===== config.mk =====
export PLATFORM = ihp-sg13g2
export DESIGN_NAME = order_queue_ctrl
export DESIGN_NICKNAME = d
export VERILOG_FILES = /design/src/rtl/order_queue_ctrl.sv
export SDC_FILE = /design/constraint.sdc
export NUM_CORES = 1
export LEC_CHECK = 0
export BUFFER_PORTS_ARGS = -buffer_cell sg13g2_buf_2
export CAP_MARGIN = 15
export CORE_MARGIN = 25
export CORE_UTILIZATION = 50
export DETAILED_ROUTE_END_ITERATION = 16
export GPL_TIMING_DRIVEN = 0
export PLACE_DENSITY = 0.78
export RECOVER_POWER = 50
export REMOVE_ABC_BUFFERS = 1
export SLEW_MARGIN = 10
export SYNTH_ARGS = -nofsm -noshare
export SYNTH_HDL_FRONTEND = slang
export SYNTH_SLANG_ARGS = --single-unit

===== constraint.sdc =====
create_clock -name clock -period 1.5 [get_ports clock]
set_clock_uncertainty 0.05 [all_clocks]
set_input_delay 0.225 -clock clock [delete_from_list [all_inputs] [get_ports clock]]
set_output_delay 0.225 -clock clock [all_outputs]
set_load 0.02 [all_outputs]

===== src/rtl/order_queue_ctrl.sv =====
// In-order tag queue controller driving an external synchronous-read memory.
// Tracks head/tail/occupancy and masks the head while a same-entry write/read collision is in flight.
module order_queue_ctrl #(
    parameter int WIDTH        = 5,
    parameter int DEPTH        = 32,
    parameter int ADDRESSWIDTH = 6,
    parameter int PTRWIDTH     = 5
) (
    input  logic                    clock,
    input  logic                    reset,
    input  logic                    flush,
    input  logic                    push,
    input  logic [WIDTH-1:0]        push_tag,
    input  logic                    pop,
    output logic                    mem_we,
    output logic [ADDRESSWIDTH-1:0] mem_dest,
    output logic [ADDRESSWIDTH-1:0] mem_source,
    output logic [WIDTH-1:0]        mem_dataIn,
    input  logic [WIDTH-1:0]        mem_dataOut,
    output logic [WIDTH-1:0]        head_tag,
    output logic                    head_valid,
    output logic                    full,
    output logic                    empty,
    output logic [PTRWIDTH:0]       count,
    output logic                    overflow,
    output logic                    underflow
);

    localparam logic [PTRWIDTH:0] DEPTHCOUNT = (PTRWIDTH+1)'(DEPTH);

    logic [PTRWIDTH-1:0] headPtr;
    logic [PTRWIDTH-1:0] tailPtr;
    logic [PTRWIDTH-1:0] headNext;
    logic [PTRWIDTH:0]   countAfterPop;
    logic                stale;
    logic                pushAcc;
    logic                popAcc;

    assign full       = (count == DEPTHCOUNT);
    assign empty      = (count == '0);
    assign head_valid = (count != '0) && !stale;

    assign pushAcc = push && !full && !flush && !reset;
    assign popAcc  = pop && head_valid && !flush && !reset;

    // Read address runs one entry ahead on a pop so the new head is on mem_dataOut next cycle.
    assign headNext      = headPtr + PTRWIDTH'(popAcc);
    assign countAfterPop = count - (PTRWIDTH+1)'(popAcc);

    assign mem_we     = pushAcc;
    assign mem_dest   = ADDRESSWIDTH'(tailPtr);
    assign mem_dataIn = push_tag;
    assign mem_source = ADDRESSWIDTH'(headNext);
    assign head_tag   = mem_dataOut;

    always_ff @(posedge clock) begin
        if (reset) begin
            headPtr <= '0;
            tailPtr <= '0;
            count   <= '0;
            stale   <= 1'b0;
        end else if (flush) begin
            headPtr <= '0;
            tailPtr <= '0;
            count   <= '0;
            stale   <= 1'b0;
        end else begin
            if (pushAcc) begin
                tailPtr <= tailPtr + PTRWIDTH'(1);
            end
            headPtr <= headNext;
            count   <= countAfterPop + (PTRWIDTH+1)'(pushAcc);
            // Writing the entry being read this edge: memory hands back the old contents.
            stale   <= pushAcc && (countAfterPop == '0);
        end
    end

    always_ff @(posedge clock) begin
        if (reset) begin
            overflow  <= 1'b0;
            underflow <= 1'b0;
        end else begin
            if (push && full && !flush) begin
                overflow <= 1'b1;
            end
            if (pop && !head_valid && !flush) begin
                underflow <= 1'b1;
            end
        end
    end

endmodule


===== ihp-sg13g2_excerpts/config.mk =====
# Excerpt of ihp-sg13g2/config.mk
# A value set with ?= is a default, which the design's own settings replace.
export DONT_USE_CELLS += \
sg13g2_lgcp_1 \
sg13g2_sighold \
sg13g2_slgcp_1 \
sg13g2_dfrbp_2
export IO_PLACER_V ?= Metal2
export IO_PLACER_H ?= Metal3
export CORE_MARGIN ?= 17.5
export PLACE_DENSITY ?= 0.65
export MIN_ROUTING_LAYER    ?= Metal2
export MAX_ROUTING_LAYER    ?= Metal5

===== ihp-sg13g2_excerpts/tech.lef =====
# Excerpt of ihp-sg13g2/lef/sg13g2_tech.lef
LAYER Metal2
  TYPE ROUTING ;
  DIRECTION VERTICAL ;
  PITCH 0.48 ;
  WIDTH 0.20 ;
END Metal2
LAYER Metal3
  TYPE ROUTING ;
  DIRECTION HORIZONTAL ;
  PITCH 0.42 ;
  WIDTH 0.20 ;
END Metal3
LAYER Metal4
  TYPE ROUTING ;
  DIRECTION VERTICAL ;
  PITCH 0.48 ;
  WIDTH 0.20 ;
END Metal4
LAYER Metal5
  TYPE ROUTING ;
  DIRECTION HORIZONTAL ;
  PITCH 0.42 ;
  WIDTH 0.20 ;
END Metal5
# Excerpt of ihp-sg13g2/lef/sg13g2_stdcell.lef
SITE CoreSite
  CLASS CORE ;
  SIZE 0.48 BY 3.78 ;
END CoreSite

===== ihp-sg13g2_excerpts/setRC.tcl =====
# Excerpt of ihp-sg13g2/setRC.tcl
# kohm/um and pF/um, for estimates until the routed wires are extracted.
set_layer_rc -layer Metal2 -resistance 2.53519E-03 -capacitance 1.69121E-04
set_layer_rc -layer Metal3 -resistance 1.54329E-03 -capacitance 1.82832E-04
set_layer_rc -layer Metal4 -resistance 6.31424E-04 -capacitance 1.66454E-04
set_layer_rc -layer Metal5 -resistance 6.84051E-04 -capacitance 8.57431E-05
set_wire_rc -signal -resistance 2.07259E-03 -capacitance 1.73072E-04
set_wire_rc -clock -resistance 2.48603E-03 -capacitance 1.44812E-04

===== ihp-sg13g2_excerpts/cells.lib =====
/* Parts of the Liberty data used for synthesis and timing (excerpt, values as in the source).
   Cells: for some kinds of gate, the type with the most instances after synthesis. It also covers
   part of the worst setup path after synthesis. Delay tables are given for some arcs of that path,
   cut to the rows and columns near its slews and loads. Where several tables fit an arc's edges,
   the slowest sets its delay; tables that set no delay on this path are left out. The other tables
   are samples, cut to their first index points. Other cells, attributes and tables are omitted. */
/* ihp-sg13g2/lib/sg13g2_stdcell_typ_1p20V_25C.lib */
library (sg13g2_stdcell_typ_1p20V_25C) {
  delay_model : table_lookup;
  capacitive_load_unit (1,pf);
  leakage_power_unit : "1pW";
  time_unit : "1ns";
  voltage_unit : "1V";
  nom_temperature : 25;
  nom_voltage : 1.2;
  operating_conditions (sg13g2_stdcell_typ_1p20V_25C) {
    process : 1;
    temperature : 25;
    voltage : 1.2;
  }
  power_lut_template (POWER_7x7ds1) {
    variable_1 : input_transition_time;
    variable_2 : total_output_net_capacitance;
  }
  lu_table_template (TIMING_DELAY_7x7ds1) {
    variable_1 : input_net_transition;
    variable_2 : total_output_net_capacitance;
  }
  power_lut_template (passive_POWER_7x1ds1) {
    variable_1 : input_transition_time;
  }
  cell (sg13g2_buf_1) {
    area : 7.2576;
    cell_leakage_power : 110.317;
    pin (X) {
      direction : "output";
      function : "A";
      internal_power () {
        related_pin : "A";
        rise_power (POWER_7x7ds1) {
          index_1 ("0.0186, 0.0966, 0.174");
          index_2 ("0.001, 0.0234, 0.039");
          values ( \
            "0.00571442, 0.00612442, 0.00611389", \
            "0.00544305, 0.00577911, 0.00585591", \
            "0.00548104, 0.00572757, 0.00573619" \
          );
        }
      }
    }
    pin (A) {
      direction : "input";
      capacitance : 0.00226339;
    }
  }
  cell (sg13g2_buf_4) {
    area : 14.5152;
    pin (X) {
      direction : "output";
      function : "A";
      timing () {
        related_pin : "A";
        timing_sense : positive_unate;
        timing_type : combinational;
        cell_fall (TIMING_DELAY_7x7ds1) {
          index_1 ("0.0186, 0.0966");
          index_2 ("0.001, 0.0936");
          values ( \
            "0.0624446, 0.126646", \
            "0.0998451, 0.165055" \
          );
        }
      }
    }
    pin (A) {
      direction : "input";
      capacitance : 0.00370215;
    }
  }
  cell (sg13g2_dfrbpq_1) {
    area : 48.9888;
    cell_leakage_power : 510.516;
    pin (Q) {
      direction : "output";
      function : "IQ";
      timing () {
        related_pin : "CLK";
        timing_sense : non_unate;
        timing_type : rising_edge;
        cell_fall (TIMING_DELAY_7x7ds1) {
          index_1 ("0.0186, 0.0966");
          index_2 ("0.0234, 0.039");
          values ( \
            "0.209118, 0.243731", \
            "0.246853, 0.281603" \
          );
        }
      }
    }
    pin (CLK) {
      direction : "input";
      capacitance : 0.00276968;
      internal_power () {
        rise_power (passive_POWER_7x1ds1) {
          index_1 ("0.0186, 0.0966, 0.174");
          values ( \
            "0.0110468, 0.0106605, 0.0106869" \
          );
        }
      }
    }
    pin (D) {
      direction : "input";
      capacitance : 0.00141962;
    }
    pin (RESET_B) {
      direction : "input";
      capacitance : 0.00508666;
    }
    ff (IQ,IQN) {
      clear : "RESET_B'";
      clocked_on : "CLK";
      next_state : "D";
    }
  }
  cell (sg13g2_mux2_1) {
    area : 18.144;
    pin (X) {
      direction : "output";
      function : "(!S*A0)+(S*A1)";
      timing () {
        related_pin : "S";
        timing_sense : negative_unate;
        timing_type : combinational;
        when : "(A0 * !A1)";
        cell_fall (TIMING_DELAY_7x7ds1) {
          index_1 ("0.0186, 0.0966, 0.174");
          index_2 ("0.001, 0.0234");
          values ( \
            "0.138607, 0.204684", \
            "0.171992, 0.237997", \
            "0.193266, 0.259153" \
          );
        }
      }
    }
    pin (A0) {
      direction : "input";
      capacitance : 0.00278055;
    }
    pin (A1) {
      direction : "input";
      capacitance : 0.00288461;
    }
    pin (S) {
      direction : "input";
      capacitance : 0.00505031;
    }
  }
  cell (sg13g2_nand2_2) {
    area : 10.8864;
    pin (Y) {
      direction : "output";
      function : "!(A*B)";
      timing () {
        related_pin : "A";
        timing_sense : negative_unate;
        timing_type : combinational;
        cell_fall (TIMING_DELAY_7x7ds1) {
          index_1 ("0.174, 0.3294");
          index_2 ("0.001, 0.0468");
          values ( \
            "0.0604594, 0.205843", \
            "0.0763355, 0.262417" \
          );
        }
      }
    }
    pin (A) {
      direction : "input";
      capacitance : 0.00559162;
    }
    pin (B) {
      direction : "input";
      capacitance : 0.00571313;
    }
  }
  cell (sg13g2_nor2_1) {
    area : 7.2576;
    cell_leakage_power : 82.9235;
    pin (Y) {
      direction : "output";
      function : "!(A+B)";
    }
    pin (A) {
      direction : "input";
      capacitance : 0.00304068;
    }
    pin (B) {
      direction : "input";
      capacitance : 0.00291906;
    }
  }
  cell (sg13g2_nor4_2) {
    area : 21.7728;
    pin (Y) {
      direction : "output";
      function : "!(A+B+C+D)";
      timing () {
        related_pin : "A";
        timing_sense : negative_unate;
        timing_type : combinational;
        cell_rise (TIMING_DELAY_7x7ds1) {
          index_1 ("0.0186, 0.0966, 0.174");
          index_2 ("0.001, 0.0468, 0.078");
          values ( \
            "0.111204, 0.386114, 0.570494", \
            "0.13666, 0.41212, 0.597162", \
            "0.153314, 0.431654, 0.616906" \
          );
        }
      }
    }
    pin (A) {
      direction : "input";
      capacitance : 0.00575888;
    }
    pin (B) {
      direction : "input";
      capacitance : 0.00571716;
    }
    pin (C) {
      direction : "input";
      capacitance : 0.00567206;
    }
    pin (D) {
      direction : "input";
      capacitance : 0.00553397;
    }
  }
}

* Cells and area after synthesis, for the excerpt's cell types *
cells by type
  cell              count  area (µm²)
  dfrbpq_1          19     930.8
  buf_1             12     87.1
  nor2_1            11     79.8
  mux2_1            2      36.3
  buf_4             2      29.0
  nand2_2           2      21.8
  nor4_2            1      21.8
  other types (26)  85     894.5
  all cells         134    2101.1

* Cell delays on the worst setup path before layout *
No wires, ideal clock.

start of the path
  path type = register to register
  launch clock arrival = 0.0000 ns

arc by arc
  cell      pins    edges       input transition (ns)  load (pF)  cell delay (ns)  output arrival (ns)
  dfrbpq_1  CLK->Q  rise->fall  0.0000                 0.0284     0.2112           0.2112
  buf_8     A->X    fall->fall  0.0936                 0.0273     0.1082           0.3194
  nor4_2    A->Y    fall->rise  0.0282                 0.0265     0.2674           0.5869
  nand2_2   A->Y    rise->fall  0.2850                 0.0228     0.1550           0.7419
  and2_1    A->X    fall->fall  0.1213                 0.0036     0.1032           0.8451
  buf_4     A->X    fall->fall  0.0256                 0.0396     0.0926           0.9376
  o21ai_1   A1->Y   fall->rise  0.0446                 0.0051     0.1053           1.0429
  mux2_1    S->X    rise->fall  0.1131                 0.0014     0.1778           1.2207

at the end point
  arrival = 1.2207 ns
  required time = 1.3281 ns
  slack = 0.1074 ns

==> results.md <==
* CP delay by family, top: buffers and inverters
* Final setup vio count at 0
* Peak VDD IR at ~3600 uV
* Number of port buffers at 26
* Pre-CTS setup slack at -34.9 ps
* Final hold vios at 0
* Period minus WS final at between 1000 and 1500 ps
* # hold bufs at CTS at 0
* Pwr dens at approximately 360 nW/um^2
* Fin crit share at 0.961
* Hold slack at 142 ps
* Max FO, Critical Path at 5
* Diodes inserted at 0
* Tapcell Cnt at 0
* Initial Util at 0.540
* Final TNS setup at 0 ps
* DR DRC count at 0
* Clock transition at the registers of the reported paths at ~60 ps
* Metal3 Routed Length at just over 2 mm
* Fmax at 694 MHz
* RSZ-0062 raised after global routing: yes
* Top cell type's share of synthesized area at 0.443
* Core region area at just under 4000 um^2
* Final Wtd Congestion at between 0.4 and 0.5
* Ports at a little under 50
* Drt total wl at 4.40 mm
* Initial antenna violation count at 0
* Largest net degree at the start of global routing at 9
* LEAKAGE at just over 0.09 uW
* Share of cells above drive strength 1 at 0.237
* Area grow syn2layout at 26.5%
* Metal2 Routed Length at approximately 2.1 mm
* FF+latch count, synth at 19
* Synth top area cells: dfrbpq_1, and2_1, buf_1, nor2_1, xnor2_1
* Site row count at 16
* DR vias/cell at ~5.5
* Crit. End Element: primary output
* Longest Clk Path Bufs at 2
* First-iteration detailed-routing DRC count at roughly 140
* Total power at 967 uW
* Crit path DAT at roughly 1200 ps
* Drt pass-1 iters at 4
* Avg Inst Size Synth at around 16 um^2
* Tightest Pin Transition at between 200 and 300 ps
* Grt ovf at 0
* Skew-Pair Late Insertion Delay at ~190 ps
* Post-synth top area cell: dfrbpq_1
* Post-Syn Instances at between 100 and 150
* # H-tree levels at 2
* Primary FF master, synth: dfrbpq_1
* ANT nets after route at 0
* Hpwl dp at between 3 and 4 mm
* Num Clock Sinks at 19
* First-pass GRT wire length at ~6.6 mm
* Die area at around 13000 um^2
* Die Ht at approximately 110 um
* Maxcap violations at 0
* Slowest stage delay, CP at about 200 ps
* Die Span X at about 110 um
* CP max stage cell: dfrbpq_2
* Num CTS Buffers at 5
* Fin worst setup slack at 58.1 ps
* # fillers at approximately 190
* Max-fanout violation count at 0
* Nets@finish at 214
* Final Max Tran Viols at 0
* Status: complete, no violations
* Sequential share of the synthesized area at 0.443
* CTS tree: done
* WP buf/inv at 4
* Avg WL per Cell at roughly 22 um
* Crit start category: flop
* Vias after detailed routing at between 1k and 1.5k
* CTS root buf: buf_2
* Metal4 WL post-DR at 257 um
* Setup CP Type: flop to primary output
* Vias in the first global route at about 1.1k
* Yosys cell types at 33
* Class of the worst hold path: input pin to flop
* Yosys warnings at 1
* GRT Util Overall at 0.0469
* WP data required at about 1200 ps
* Worst slew margin at 0.883
* Synth Cell Area at 2100 um^2
* CP Cell Sequence: buf_8 -> nor4_2 -> buf_2 -> nand2_2 -> inv_4 -> nor4_2 -> xor2_1 -> buf_2
* Post-layout util at 0.683
cell families (layout without fill, tap and decap cells):
| group | count (synthesis) | count (layout) | synth area share |
|---|---|---|---|
| and+or+nand+nor | 64 | 64 | 0.298 |
| buffers and inverters | 21 | 66 | 0.0829 |
| DFF | 19 | 19 | 0.443 |
| AOI/OAI and AO/OA | 15 | 15 | 0.0734 |
| xor gates and xnor gates | 10 | 10 | 0.0691 |
| muxes | 3 | 3 | 0.0268 |
| other | 2 | 21 | 0.00691 |
layer usage:
layer,global-route usage,part of all wire,vias up
Metal1,-,-,568
Metal2,0.110,0.47,481
Metal3,0.0790,0.47,41
Metal4,0.00220,0.058,0
Metal5,0,0,-
synth_stat cells (3+ instances only):
cell and count:
and2_1 10, nor2_1 11, nand3_1 7, nor4_1 3, dfrbpq_1 19, nand4_1 6, xor2_1 5, a21oi_1 4
and3_1 5, nor2b_1 3, nand2_1 4, buf_1 12, o21ai_1 7, nor3_1 3, xnor2_1 5, inv_1 5
report_power, final:
group | internal [uW] | switching, uW
sequential | 690 | 3.18
combinational | 38.1 | 57.4
clock | 68.3 | 111
flip-flops by register name (all words and copies together), names as in the netlist:
| name | count |
|---|---|
| count | 6 |
| headPtr | 5 |
| overflow | 1 |
| stale | 1 |
| tailPtr | 5 |
| underflow | 1 |
final timing paths:
check	from	to	slack (ps)	depth (start not counted)
worst min register to register	underflow	underflow	240	2
worst max-delay path	count[0]	mem_source[4]	60	8
worst min-delay path	reset	underflow	140	2
worst max register to register	count[0]	count[4]	100	9
area by class of cell:
class / count / area, um^2 / area share
inverters: 6 / 38.1 / 0.0143
repair buffers: 54 / 464 / 0.175
tie cells: 21 / 152 / 0.0573
multi-input cells: 92 / 1010 / 0.382
clock buffers: 5 / 45.4 / 0.0171
clock inverters: 1 / 5.44 / 0.00205
flip-flops and latches: 19 / 938 / 0.353
per-stage QoR:
stage / cells / cell area (um^2)
finish: 198 / 2660
detailed placement: 169 / 2370
floorplan: 138 / 2100
global route: 198 / 2660
global placement: 164 / 2340
CTS: 179 / 2480
placed cells by master (no fill, tap or decap), types with 4 or more instances in the layout:
cell      count
buf_1        30
buf_2        27
dfrbpq_1     15
dfrbpq_2      4
nor2_1       10
and2_1        8
xnor2_1       5
inv_1         6
o21ai_1       7
nand2_2       4
tiehi        19
nand4_1       6
nand3_1       7
a21oi_1       4
xor2_1        5
and3_1        5
what timing repair did:
action                     4_1_cts  5_1_grt
pin swaps                        3       11
setup buffers                    4       19
gates resized for setup          7       12
setup endpoints to repair       13        6
(Power assumes the default switching activity.)
